===== config.mk =====
export PLATFORM = ihp-sg13g2
export DESIGN_NAME = esm_issue_ctrl
export DESIGN_NICKNAME = d
export VERILOG_FILES = /design/src/rtl/esm_issue_ctrl.sv
export SDC_FILE = /design/constraint.sdc
export NUM_CORES = 1
export LEC_CHECK = 0
export ABC_AREA = 0
export BUFFER_PORTS_ARGS = -buffer_cell sg13g2_buf_2
export CORE_ASPECT_RATIO = 0.9
export CORE_MARGIN = 20
export CORE_UTILIZATION = 57
export CTS_CLUSTER_DIAMETER = 120
export DETAILED_ROUTE_END_ITERATION = 7
export PLACE_DENSITY = 0.8
export SLEW_MARGIN = 0
export SYNTH_ARGS = -nofsm -noshare
export SYNTH_HDL_FRONTEND = slang
export SYNTH_SLANG_ARGS = --single-unit

===== constraint.sdc =====
create_clock -name clk -period 2.7 [get_ports clk]
set_clock_uncertainty 0.15 [all_clocks]
set_input_delay 0.27 -clock clk [delete_from_list [all_inputs] [get_ports clk]]
set_output_delay 0.27 -clock clk [all_outputs]
set_load 0.05 [all_outputs]

===== src/rtl/esm_issue_ctrl.sv =====
// Issue-side controller for the ESM instruction buffer: owns slot allocation, waits for each new
// entry's dependency row to settle, and issues independent entries over a valid/ready handshake.
module esm_issue_ctrl #(
    parameter int unsigned bs            = 16,
    parameter int unsigned settle_cycles = 2
) (
    input  logic                  clk,
    input  logic                  rst,
    input  logic                  alloc_req,
    output logic                  alloc_gnt,
    output logic [$clog2(bs)-1:0] buffer_index,
    output logic [0:bs-1]         valid_entries,
    input  logic [0:bs-1]         independent_instr,
    output logic                  issue_valid,
    output logic [$clog2(bs)-1:0] issue_index,
    input  logic                  issue_ready,
    input  logic                  complete_valid,
    input  logic [$clog2(bs)-1:0] complete_index,
    output logic                  illegal_complete
);

    localparam int unsigned IdxW = $clog2(bs);
    localparam int unsigned CntW = $clog2(settle_cycles + 1);

    typedef enum logic [1:0] {StFree, StSettle, StReady, StIssued} entry_state_e;

    entry_state_e    state_q [bs];
    entry_state_e    state_d [bs];
    logic [CntW-1:0] cnt_q   [bs];
    logic [CntW-1:0] cnt_d   [bs];

    logic [IdxW-1:0] rr_q, rr_d;
    logic            issue_valid_q, issue_valid_d;
    logic [IdxW-1:0] issue_index_q, issue_index_d;
    logic            illegal_q, illegal_d;

    logic            any_free;
    logic [IdxW-1:0] free_idx;
    logic            transfer;
    logic [bs-1:0]   eligible;
    logic [IdxW-1:0] search_start;
    logic [IdxW-1:0] cand;
    logic            sel_found;
    logic [IdxW-1:0] sel_idx;

    assign transfer = issue_valid_q & issue_ready;

    // Lowest-numbered free slot; scanning downwards leaves the lowest one last.
    always_comb begin
        any_free = 1'b0;
        free_idx = '0;
        for (int i = int'(bs) - 1; i >= 0; i--) begin
            if (state_q[i] == StFree) begin
                any_free = 1'b1;
                free_idx = IdxW'(i);
            end
        end
    end

    assign alloc_gnt    = alloc_req & any_free;
    assign buffer_index = free_idx;

    // The entry leaving on this cycle's transfer must not be re-selected.
    always_comb begin
        for (int i = 0; i < int'(bs); i++) begin
            eligible[i] = (state_q[i] == StReady) && independent_instr[i];
        end
        if (transfer) begin
            eligible[issue_index_q] = 1'b0;
        end
    end

    always_comb begin
        search_start = transfer ? issue_index_q + 1'b1 : rr_q;
        sel_found    = 1'b0;
        sel_idx      = '0;
        cand         = '0;
        for (int k = 0; k < int'(bs); k++) begin
            cand = search_start + IdxW'(k);
            if (!sel_found && eligible[cand]) begin
                sel_found = 1'b1;
                sel_idx   = cand;
            end
        end
    end

    always_comb begin
        issue_valid_d = issue_valid_q;
        issue_index_d = issue_index_q;
        rr_d          = rr_q;
        // An offer stays put until it is taken.
        if (!issue_valid_q || transfer) begin
            issue_valid_d = sel_found;
            if (sel_found) begin
                issue_index_d = sel_idx;
            end
        end
        if (transfer) begin
            rr_d = issue_index_q + 1'b1;
        end
        illegal_d = illegal_q |
                    (complete_valid && (state_q[complete_index] != StIssued));
    end

    always_comb begin
        for (int i = 0; i < int'(bs); i++) begin
            state_d[i] = state_q[i];
            cnt_d[i]   = cnt_q[i];
            case (state_q[i])
                StFree: begin
                    if (alloc_gnt && (free_idx == IdxW'(i))) begin
                        state_d[i] = StSettle;
                        cnt_d[i]   = CntW'(settle_cycles);
                    end
                end
                StSettle: begin
                    if (cnt_q[i] <= CntW'(1)) begin
                        state_d[i] = StReady;
                        cnt_d[i]   = '0;
                    end else begin
                        cnt_d[i] = cnt_q[i] - 1'b1;
                    end
                end
                StReady: begin
                    if (transfer && (issue_index_q == IdxW'(i))) begin
                        state_d[i] = StIssued;
                    end
                end
                StIssued: begin
                    if (complete_valid && (complete_index == IdxW'(i))) begin
                        state_d[i] = StFree;
                    end
                end
                default: ;
            endcase
        end
    end

    always_ff @(posedge clk or negedge rst) begin
        if (!rst) begin
            for (int i = 0; i < int'(bs); i++) begin
                state_q[i] <= StFree;
                cnt_q[i]   <= '0;
            end
            rr_q          <= '0;
            issue_valid_q <= 1'b0;
            issue_index_q <= '0;
            illegal_q     <= 1'b0;
        end else begin
            for (int i = 0; i < int'(bs); i++) begin
                state_q[i] <= state_d[i];
                cnt_q[i]   <= cnt_d[i];
            end
            rr_q          <= rr_d;
            issue_valid_q <= issue_valid_d;
            issue_index_q <= issue_index_d;
            illegal_q     <= illegal_d;
        end
    end

    always_comb begin
        for (int i = 0; i < int'(bs); i++) begin
            valid_entries[i] = (state_q[i] != StFree);
        end
    end

    assign issue_valid      = issue_valid_q;
    assign issue_index      = issue_index_q;
    assign illegal_complete = illegal_q;

endmodule


==> reports/results.txt, run 1 <==
status -> finished, violations left
failing checks -> max-fanout violations
mapped cell area -> 0.0124 sq mm
cts hold-fix bufs -> 0
via count -> 7489
Slew @ Worst Pin -> 0.561 ns
Initial Util -> 58.8%
Reg area -> 0.00363 sq mm
worst hold slack -> 0.0378 ns
Inserted Diodes -> 0
DR vias/cell -> 6.91
Clock Pin Slew Worst Setup and Hold Paths -> 0.03 ns
Port Buffer Count -> 51
post-DP HPWL -> 23400 microns
Seq/Total Area, Yosys -> 29.2%
Num CTS Buffers -> 17
Worst EP required -> 2.73 ns
CP endpoint kind -> flip-flop
Hold Crit Class -> input port to flip-flop
GR Overflow Total -> 0
startpoint types -> flip-flop
placed cells -> 1020
vias in the first global route -> 6963
# fillers -> 1082
Layout area overhead -> 14.7%
Worst Path Max Fanout -> 7
WL per Instance -> 28.1 microns
most frequent cell after synthesis -> o21ai_1
Multi-input gate area -> 0.00777 sq mm
gr usage total -> 11.3%
top post-synthesis cells by area -> dfrbpq_1 29%, o21ai_1 6.8%, mux4_1 5.5%, nand2_1 5.4%, nor2_1 5.4%
ys flop type -> dfrbpq_1
Final Instance Count excl. Fillers -> 1084
Skew-Pair Late Insertion Delay -> 0.29 ns
CTS tree -> built
post-synth top area share -> 29.2%
share of post-route cells with drive strength above 1 -> 14.1%
CTS max path bufs -> 2
initial antenna violation count -> 0
nets@finish -> 1105
die area -> 0.0352 sq mm
max-cap violations -> 0
CTS H-tree lvls -> 4
Starting DRT DRC Count -> 540
period utilization -> 99.3%
Die Span X -> 196 microns
CP Class -> flip-flop to flip-flop
top cells by count, synth -> 93 x o21ai_1, 92 x nand2_1, 92 x nor2_1, 74 x dfrbpq_1, 69 x a21oi_1
Worst slew margin -> 77.6%
final setup TNS -> 0 ns
crit path time final -> 2.68 ns
drt drc -> 0
TritonCTS Sinks -> 74
wl on Metal2 -> 14000 microns
core box area -> 0.0211 sq mm
wire length on Metal4 -> 2220 microns
row cnt -> 36
residual antenna-violating net count after detailed routing -> 0
I/O pins -> 52
Arr. time, crit path -> 2.71 ns
first-pass GRT wire length -> 46000 microns
Metal3 WL post-DR -> 14100 microns
Post-Syn Instances -> 946
Max Fclk -> 0.373 GHz
synth warn -> 1
final wirelength -> 30400 microns
final hold violations -> 0
synth unique cells -> 40
Yosys reg bits -> 74
Final setup viols -> 0
Syn Area/Cell -> 13.1 sq um
drt pass-1 iters -> 4
Die H -> 180 microns
GP Congestion -> 0.545
Net Count, Synth -> 971
largest net degree at the start of global routing -> 17
dominant cell type by area after synthesis -> dfrbpq_1
max-fanout violation count -> 1
clk root buf -> buf_8
Well Taps -> 0
fin. max-slew vios -> 0
## sequential cells by signal, indices dropped and copies added (netlist names)
| register | flops |
|---|---|
| cnt_q | 32 |
| state_q | 32 |
| issue_index | 4 |
| rr_q | 4 |
| illegal_complete | 1 |
| issue_valid | 1 |
## layer usage
layer	vias up	global-route usage (%)	part of all wire [%]
Metal1	3605	-	-
Metal2	3486	27.2	46
Metal3	388	18.7	46
Metal4	10	0.354	7.3
Metal5	-	0.108	0.34
## kinds of logic after synthesis
family / share of synthesized area [%]
AOI/OAI and AO/OA: 19.0
xor gates and xnor gates: 1.87
DFF: 29.2
buffers and inverters: 9.42
muxes: 9.64
and+or+nand+nor: 30.9
## metrics by stage
step / instance area [sq um] / worst slack [ns] / util, %
finish: 14200 / 0.0199 / 67.5
global route: 14200 / -0.0722 / 67.5
global placement: 12900 / -0.0513 / 61.2
floorplan: 12400 / 0.000170 / -
detailed placement: 12900 / -0.126 / 61.2
CTS: 13800 / 0.000395 / 65.2
## critical path, stage by stage, from the launching register on
cell and delay [ns]:
dfrbpq_2 0.22, nand2_2 0.12, mux2_1 0.23, inv_2 0.07
buf_1 0.24, mux4_1 0.33, buf_1 0.09, mux2_1 0.13
nand3b_1 0.12, buf_4 0.11, nor4_2 0.18, buf_2 0.12
buf_1 0.08, a21o_1 0.10, a21o_1 0.10, or4_1 0.08
mux2_1 0.09
## cell type report
type	count	share of cell area (%)
Timing Repair Buffer	204	12.2
Clock inverter	6	0.229
Inverter	57	2.27
Clock buffer	17	5.27
Sequential cell	74	25.5
Multi-Input combinational cell	726	54.6
## layout by cell type, fill, tap and decap left out, drive strengths merged, types with 38 or more instances in the layout
master,Yosys,routed
dfrbpq,74,74
nand2b,38,38
nor3,45,45
nand3,43,43
nand2,93,93
a21oi,73,73
o21ai,93,93
nor2,92,92
buf,89,221
inv,57,63
## worst paths after layout
kind,cells after the start,from,end,slack (ns)
worst max-delay path,16,issue_valid,issue_index[2],0.02
worst min-delay path,2,complete_valid,illegal_complete,0.04
worst max register to register,16,issue_valid,issue_index[2],0.02
worst min register to register,1,cnt_q[5],state_q[5],0.14
max in group asynchronous,4,rst,issue_index[3],1.61
min in group asynchronous,1,rst,cnt_q[24],0.06
## repair_timing
item                       CTS  global route
cloned                       0             0
pin swaps                    2            13
resized for setup            6            52
setup buffers                5            36
setup endpoints to repair    4             5
Power of run 1 is left out: the tool's default activity adds up to more than one toggle a clock period on the data nets, which glitch-free logic cannot reach.
==> run 2, diff against run 1 <==
--- a/config.mk
+++ b/config.mk
@@ -8,11 +8,11 @@
 export ABC_AREA = 0
 export BUFFER_PORTS_ARGS = -buffer_cell sg13g2_buf_2
 export CORE_ASPECT_RATIO = 0.9
-export CORE_MARGIN = 20
-export CORE_UTILIZATION = 57
+export CORE_UTILIZATION = 58
 export CTS_CLUSTER_DIAMETER = 120
+export CTS_CLUSTER_SIZE = 6
 export DETAILED_ROUTE_END_ITERATION = 7
-export PLACE_DENSITY = 0.8
+export PLACE_DENSITY = 0.78
 export SLEW_MARGIN = 0
 export SYNTH_ARGS = -nofsm -noshare
 export SYNTH_HDL_FRONTEND = slang
==> constraint.sdc (replaced) <==
create_clock -name clk -period 3.15 [get_ports clk]
set_clock_uncertainty 0.15 [all_clocks]
set_input_delay 0.315 -clock clk [delete_from_list [all_inputs] [get_ports clk]]
set_output_delay 0.315 -clock clk [all_outputs]
set_load 0.05 [all_outputs]
==> run 2 against run 1 <==
Utilization down 3.4 points; die area down 6.6%; via count down 6.0%; setup slack better by 0.17 ns; critical path depth down 1; the run still ends with max-fanout violations unresolved; wire length down 7.4%; global-route usage about the same; maximum frequency down 9.3%; cell area down 5.9%; critical endpoint is now issue_index[1].
==> reports/results.txt, run 2 (synthesis results as in run 1) <==
Worst slew margin -> 77.0% (-0.59 points)
Reg area -> 0.00363 sq mm (-0.15%)
delay-heaviest family, CP -> simple AND/OR/NAND/NOR gates
r2r worst-path depth -> 15 (-1)
max-cap violations -> 0 (unchanged)
GR Overflow Total -> 0 (unchanged)
final wirelength -> 28200 microns (-7.4%)
period utilization -> 93.8% (-5.4 points)
DR vias/cell -> 6.98 (+1.0%)
Hold Crit Class -> input port to flip-flop
Well Taps -> 0 (unchanged)
cell count of the worst hold path -> 2 (unchanged)
drt pass-1 iters -> 5 (+1)
Inserted Diodes -> 0 (unchanged)
crit path time final -> 2.96 ns (+0.276 ns)
core box area -> 0.0209 sq mm (-0.93%)
first-pass GRT wire length -> 43900 microns (-4.5%)
share of post-route cells with drive strength above 1 -> 9.32% (-4.8 points)
gr usage total -> 11.3% (+0.030 points)
largest net degree at the start of global routing -> 17 (unchanged)
# fillers -> 1094 (+1.1%)
Worst R2R Setup Slack -> 0.19 ns (+0.17 ns)
worst path bufs/invs -> 4 (-2)
slowest stage delay, CP -> 0.29 ns (-0.04 ns)
GP Congestion -> 0.530 (-2.8%)
startpoint types -> flip-flop
max-fanout violation count -> 1 (unchanged)
Worst Path Max Fanout -> 8 (+1)
row cnt -> 36 (unchanged)
failing checks -> max-fanout violations
HP Start -> complete_valid
fin. max-slew vios -> 0 (unchanged)
Initial Util -> 59.4% (+0.55 points)
Layout area overhead -> 7.90%
clk root buf -> buf_8
status -> finished, violations left
residual antenna-violating net count after detailed routing -> 0 (unchanged)
Port Buffer Count -> 51 (unchanged)
via count -> 7042 (-6.0%)
Num CTS Buffers -> 17 (unchanged)
worst r2r src -> issue_valid
Top Registers -> cnt_q x32, state_q x32
nets@finish -> 1030 (-6.8%)
Worst Hold End -> illegal_complete
most common cell after layout, fill and taps aside -> o21ai_1
critical path cell sequence -> nand2_2, o21ai_1, inv_2, buf_2, buf_1, a21o_1, mux4_1, mux2_1, nand2b_2, buf_1, or4_1, or4_1, nand3_1, a22oi_1, o21ai_1
die area -> 0.0329 sq mm (-6.6%)
Multi-input gate area -> 0.00762 sq mm (-1.9%)
CP max stage cell -> o21ai_1
Starting DRT DRC Count -> 495 (-8.3%)
Skew-Pair Late Insertion Delay -> 0.30 ns (about the same)
Max Fclk -> 0.338 GHz (-9.3%)
Worst EP required -> 3.17 ns (+0.44 ns)
CTS tree -> built
vias in the first global route -> 6834 (-1.9%)
final setup TNS -> 0 ns (unchanged)
Die Span X -> 189 microns (-3.2%)
Die H -> 174 microns (-3.5%)
initial antenna violation count -> 0 (unchanged)
RSZ-0062 raised after global routing -> no
drt drc -> 0 (unchanged)
WL per Instance -> 27.9 microns (-0.47%)
CP Class -> flip-flop to flip-flop
most frequent cells in the layout -> 93 x o21ai_1, 92 x nand2_1, 92 x nor2_1, 74 x dfrbpq_1, 72 x buf_1
CP endpoint kind -> flip-flop
Clock Pin Slew Worst Setup and Hold Paths -> 0.03 ns (about the same)
Final setup viols -> 0 (unchanged)
TritonCTS Sinks -> 74 (unchanged)
Slew @ Worst Pin -> 0.576 ns (+0.0148 ns)
CTS H-tree lvls -> 4 (unchanged)
final hold violations -> 0 (unchanged)
reg2reg end -> issue_index[1]
post-DP HPWL -> 22700 microns (-2.8%)
CTS max path bufs -> 2 (unchanged)
I/O pins -> 52 (unchanged)
Arr. time, crit path -> 2.98 ns (+0.27 ns)
run 2: how the worst max path moves through the flow:
stage,startpoint,end,slack (ns),cells past startpoint
final,issue_valid,issue_index[1],0.19,15
after global routing,issue_valid,issue_index[1],0.03,15
after CTS,issue_valid,issue_index[1],0.16,15
after detailed placement,issue_ready,issue_index[1],0.05,16
after global placement,issue_ready,issue_index[1],0.15,14
after floorplan,issue_valid,issue_index[3],0.45,15
run 2: cell type report:
cell class / instances / share of cell area, %
clock buffer: 17 / 5.60
inverter: 57 / 2.36
timing repair buffer: 129 / 7.81
multi-input combinational: 726 / 56.9
clock inverter: 6 / 0.244
sequential: 74 / 27.1
run 2: what timing repair did:
item | in CTS | in global routing
setup buffers | 0 | 5
endpoints found under the setup margin | 0 | 3
resized for setup | 0 | 1
hold buffers | 0 | 0
endpoints found under the hold margin | 0 | 0
run 2: per-stage QoR:
| stage | instances | area [sq um] | utilization, % | setup slack, ns | hold slack [ns] |
|---|---|---|---|---|---|
| 3_5_place_dp | 981 | 12600 | 60.1 | 0.0480 | 0.126 |
| 6_report | 1009 | 13400 | 64.1 | 0.194 | 0.0825 |
| 4_1_cts | 1004 | 13300 | 63.8 | 0.157 | 0.0658 |
| 3_3_place_gp | 981 | 12600 | 60.1 | 0.151 | 0.122 |
| 2_1_floorplan | 946 | 12400 | - | 0.450 | 0.111 |
| 5_1_grt | 1009 | 13400 | 64.1 | 0.0300 | 0.0720 |
run 2: worst register-to-register path, delay by kind of cell (launching register included):
kind | cells | stage delay (ns)
AO/OA/AOI/OAI | 4 | 0.58
buffers and inverters | 4 | 0.55
flip-flops | 1 | 0.25
multiplexers | 2 | 0.39
AND/OR/NAND/NOR | 5 | 0.90
run 2: layer usage:
metal	routed length, microns	track usage [%]	part of all wire, %
Metal2	13000	26.6	46
Metal3	13500	19.4	48
Metal4	1640	0.108	5.8
Metal5	37	0	0.13
Power of run 2 is left out for the same reason.
==> run 3, diff against run 2 <==
--- a/config.mk
+++ b/config.mk
@@ -5,14 +5,15 @@
 export SDC_FILE = /design/constraint.sdc
 export NUM_CORES = 1
 export LEC_CHECK = 0
-export ABC_AREA = 0
+export ABC_AREA = 1
 export BUFFER_PORTS_ARGS = -buffer_cell sg13g2_buf_2
 export CORE_ASPECT_RATIO = 0.9
 export CORE_UTILIZATION = 58
 export CTS_CLUSTER_DIAMETER = 120
 export CTS_CLUSTER_SIZE = 6
 export DETAILED_ROUTE_END_ITERATION = 7
-export PLACE_DENSITY = 0.78
+export PLACE_DENSITY = 0.79
+export SKIP_LAST_GASP = 1
 export SLEW_MARGIN = 0
 export SYNTH_ARGS = -nofsm -noshare
 export SYNTH_HDL_FRONTEND = slang
==> constraint.sdc (replaced) <==
create_clock -name clk -period 3.15 [get_ports clk]
set_clock_uncertainty 0.15 [all_clocks]
set_input_delay 0.315 -clock clk [delete_from_list [all_inputs] [get_ports clk]]
set_output_delay 0.315 -clock clk [all_outputs]
set_load 0.1 [all_outputs]
==> run 3 against run 2 <==
The flow still finishes with violations (max-fanout violations); largest cell class unchanged; first-iteration DRC count fell by 27%; die area fell by 11%; via count fell by 9.3%; global-route usage rose by 0.13 points; cell area fell by 10%; final cell count rose by 0.40%; setup slack improved by 0.032 ns; critical path type unchanged; register-to-register slack improved by 0.03 ns.
==> reports/results.txt, run 3 <==
status -> finished, violations left
failing checks -> max-fanout violations
fin. max-slew vios -> 0 (unchanged)
Syn Area/Cell -> 11.6 sq um (-11%)
worst hold slack -> 0.0830 ns (+0.000527 ns)
CTS max path bufs -> 2 (unchanged)
Power, Total -> 0.00686 W
mapped cell area -> 0.0107 sq mm (-14%)
share of post-route cells with drive strength above 1 -> 11.9% (+2.6 points)
pre-CTS WS -> 0.00601 ns (-0.0420 ns)
GR Overflow Total -> 0 (unchanged)
dominant cell type by area after synthesis -> dfrbpq_1
Worst slew margin -> 86.1% (+9.1 points)
TritonCTS Sinks -> 74 (unchanged)
Starting DRT DRC Count -> 359 (-27%)
row cnt -> 33 (-8.3%)
fin area -> 0.0121 sq mm (-10%)
Worst IR Drop VDD -> 6.93 mV
gr usage total -> 11.5% (+0.13 points)
initial antenna violation count -> 0 (unchanged)
max-cap violations -> 0 (unchanged)
Post-DP Area -> 0.0111 sq mm (-12%)
Final Worst Setup Slack -> 0.226 ns (+0.0319 ns)
ys flop type -> dfrbpq_1
Metal3 Use GR -> 19.8% (+0.48 points)
DR vias/cell -> 6.31 (-9.6%)
synth unique cells -> 32 (-20%)
WL per Instance -> 24.2 microns (-13%)
max-fanout violation count -> 1 (unchanged)
Die H -> 164 microns (-5.8%)
gr busiest metal -> Metal2
Hold Crit Class -> input port to flip-flop
Pwr Density -> 570 mW/mm^2
drt drc -> 0 (unchanged)
residual antenna-violating net count after detailed routing -> 0 (unchanged)
Final setup viols -> 0 (unchanged)
Worst R2R Setup Slack -> 0.23 ns (+0.03 ns)
GP Congestion -> 0.518 (-2.3%)
leak pwr -> 421 nW
Slew @ Worst Pin -> 0.347 ns (-0.229 ns)
top cells by count, synth -> 196 x nand2_1, 122 x nand3_1, 113 x inv_1, 102 x nor2_1, 74 x dfrbpq_1
Layout area overhead -> 12.9%
nets@finish -> 1034 (+0.39%)
first-pass GRT wire length -> 38700 microns (-12%)
Initial Util -> 60.0% (+0.66 points)
synth warn -> 1 (unchanged)
Top Registers -> cnt_q x32, state_q x32
via count -> 6389 (-9.3%)
startpoint types -> flip-flop
final hold violations -> 0 (unchanged)
most frequent cell after synthesis -> nand2_1
Yosys reg bits -> 74 (unchanged)
Net Count, Synth -> 943 (-2.9%)
vias in the first global route -> 6313 (-7.6%)
Inserted Diodes -> 0 (unchanged)
routing usage on Metal2 -> 26.5% (-0.19 points)
core box area -> 0.0178 sq mm (-15%)
period utilization -> 92.8% (-1.0 points)
Well Taps -> 0 (unchanged)
GR Layer Usage Metal4 -> 0.234% (+0.13 points)
Clock Pin Slew Worst Setup and Hold Paths -> 0.03 ns (about the same)
Worst EP required -> 3.18 ns (about the same)
Port Buffer Count -> 51 (unchanged)
Worst Path Max Fanout -> 6 (-2)
CP Class -> flip-flop to flip-flop
Max Fclk -> 0.342 GHz (+1.1%)
most common cell after layout, fill and taps aside -> nand2_1
largest net degree at the start of global routing -> 17 (unchanged)
Post-Syn Instances -> 918 (-3.0%)
post-DP HPWL -> 19700 microns (-14%)
crit path time final -> 2.92 ns (-0.0319 ns)
CTS tree -> built
Die Span X -> 178 microns (-5.9%)
CP endpoint kind -> flip-flop
CTS H-tree lvls -> 4 (unchanged)
Seq/Total Area, Yosys -> 34.0% (+4.7 points)
final wirelength -> 24500 microns (-13%)
Num CTS Buffers -> 17 (unchanged)
die area -> 0.0291 sq mm (-11%)
post-synth top area share -> 34.0% (+4.7 points)
Skew-Pair Late Insertion Delay -> 0.29 ns (about the same)
drt pass-1 iters -> 4 (-1)
I/O pins -> 52 (unchanged)
most frequent cells in the layout -> 194 x nand2_1, 122 x nand3_1, 119 x inv_1, 101 x nor2_1, 72 x dfrbpq_1
clk root buf -> buf_8
Arr. time, crit path -> 2.95 ns (-0.03 ns)
top post-synthesis cells by area -> dfrbpq_1 34%, nand2_1 13%, nand3_1 10%, nor2_1 6.9%, inv_1 5.8%
-- run 3: cell count changes after synthesis, sizes merged, moves of 16 or more --
cell	change
nand2	+114
nand3	+79
inv	+63
buf	-60
o21ai	-31
a21o	-27
mux2	-27
a21oi	-22
nor3	-20
or2	-19
mux4	-18
nand2b	-18
nand3b	-16
nor2	+16
-- run 3: final cells by class --
type	count	area (sq um)
Clock inverter	6	32.7
Timing Repair Buffer	101	878
Multi-Input combinational cell	695	6100
Clock buffer	17	749
Fill cell	961	5730
Sequential cell	74	3630
Inverter	120	666
-- run 3: cells by family (layout without fill, tap and decap cells) --
kind of cell,after synthesis,in the layout,synth area share [%]
buf+inv,149,244,9.18
xor+xnor,11,11,1.50
compound gates,141,141,12.7
mux,1,1,0.170
simple gates,542,542,42.5
flops,74,74,34.0
-- run 3: timing repair --
item,4_1_cts,5_1_grt
hold buffers,0,0
setup buffers,0,20
resized for setup,0,12
setup endpoints to repair,0,5
-- run 3: worst paths after layout --
| check | start | endpoint | depth (start not counted) |
|---|---|---|---|
| max in group asynchronous | rst | cnt_q[16] | 4 |
| worst min register to register | cnt_q[9] | cnt_q[9] | 2 |
| worst max-delay path | issue_valid | issue_index[0] | 21 |
| min in group asynchronous | rst | cnt_q[6] | 1 |
| worst min-delay path | alloc_req | cnt_q[29] | 3 |
| worst max register to register | issue_valid | issue_index[0] | 21 |
-- run 3: stage by stage --
step | cells | setup TNS [ns] | util (%)
3_3_place_gp | 970 | 0 | 62.1
3_5_place_dp | 970 | 0 | 62.1
5_1_grt | 1013 | -0.0270 | 67.8
4_1_cts | 993 | 0 | 66.5
6_report | 1013 | 0 | 67.8
2_1_floorplan | 918 | 0 | -
-- run 3: critical path, cell delays in order (launching register included) --
cell and delay (ns):
dfrbpq_1 0.23, nand2_2 0.12, buf_2 0.13, nor3_2 0.11
buf_2 0.14, nand2_1 0.13, nand4_1 0.08, nand3_1 0.13
nand3_1 0.09, nand3_1 0.09, nand2_1 0.10, nand2_2 0.09
nor3_2 0.14, nand4_1 0.18, nor3_2 0.11, nand4_1 0.15
nor3_2 0.21, nand3_1 0.15, nand2_2 0.08, buf_1 0.10
nand2_1 0.05, nand2_1 0.04
-- run 3: routing by layer --
layer	up-vias	routed length [microns]
Metal5	-	0
Metal4	0	1040
Metal3	199	11800
Metal2	2928	11700
Metal1	3262	-
-- run 3: report_power, final --
group	internal, W	switching [W]
combinational	0.00114	0.00257
clock	0.000764	0.000326
sequential	0.00181	0.000250
No activity file was read; power rests on OpenSTA's default activity.
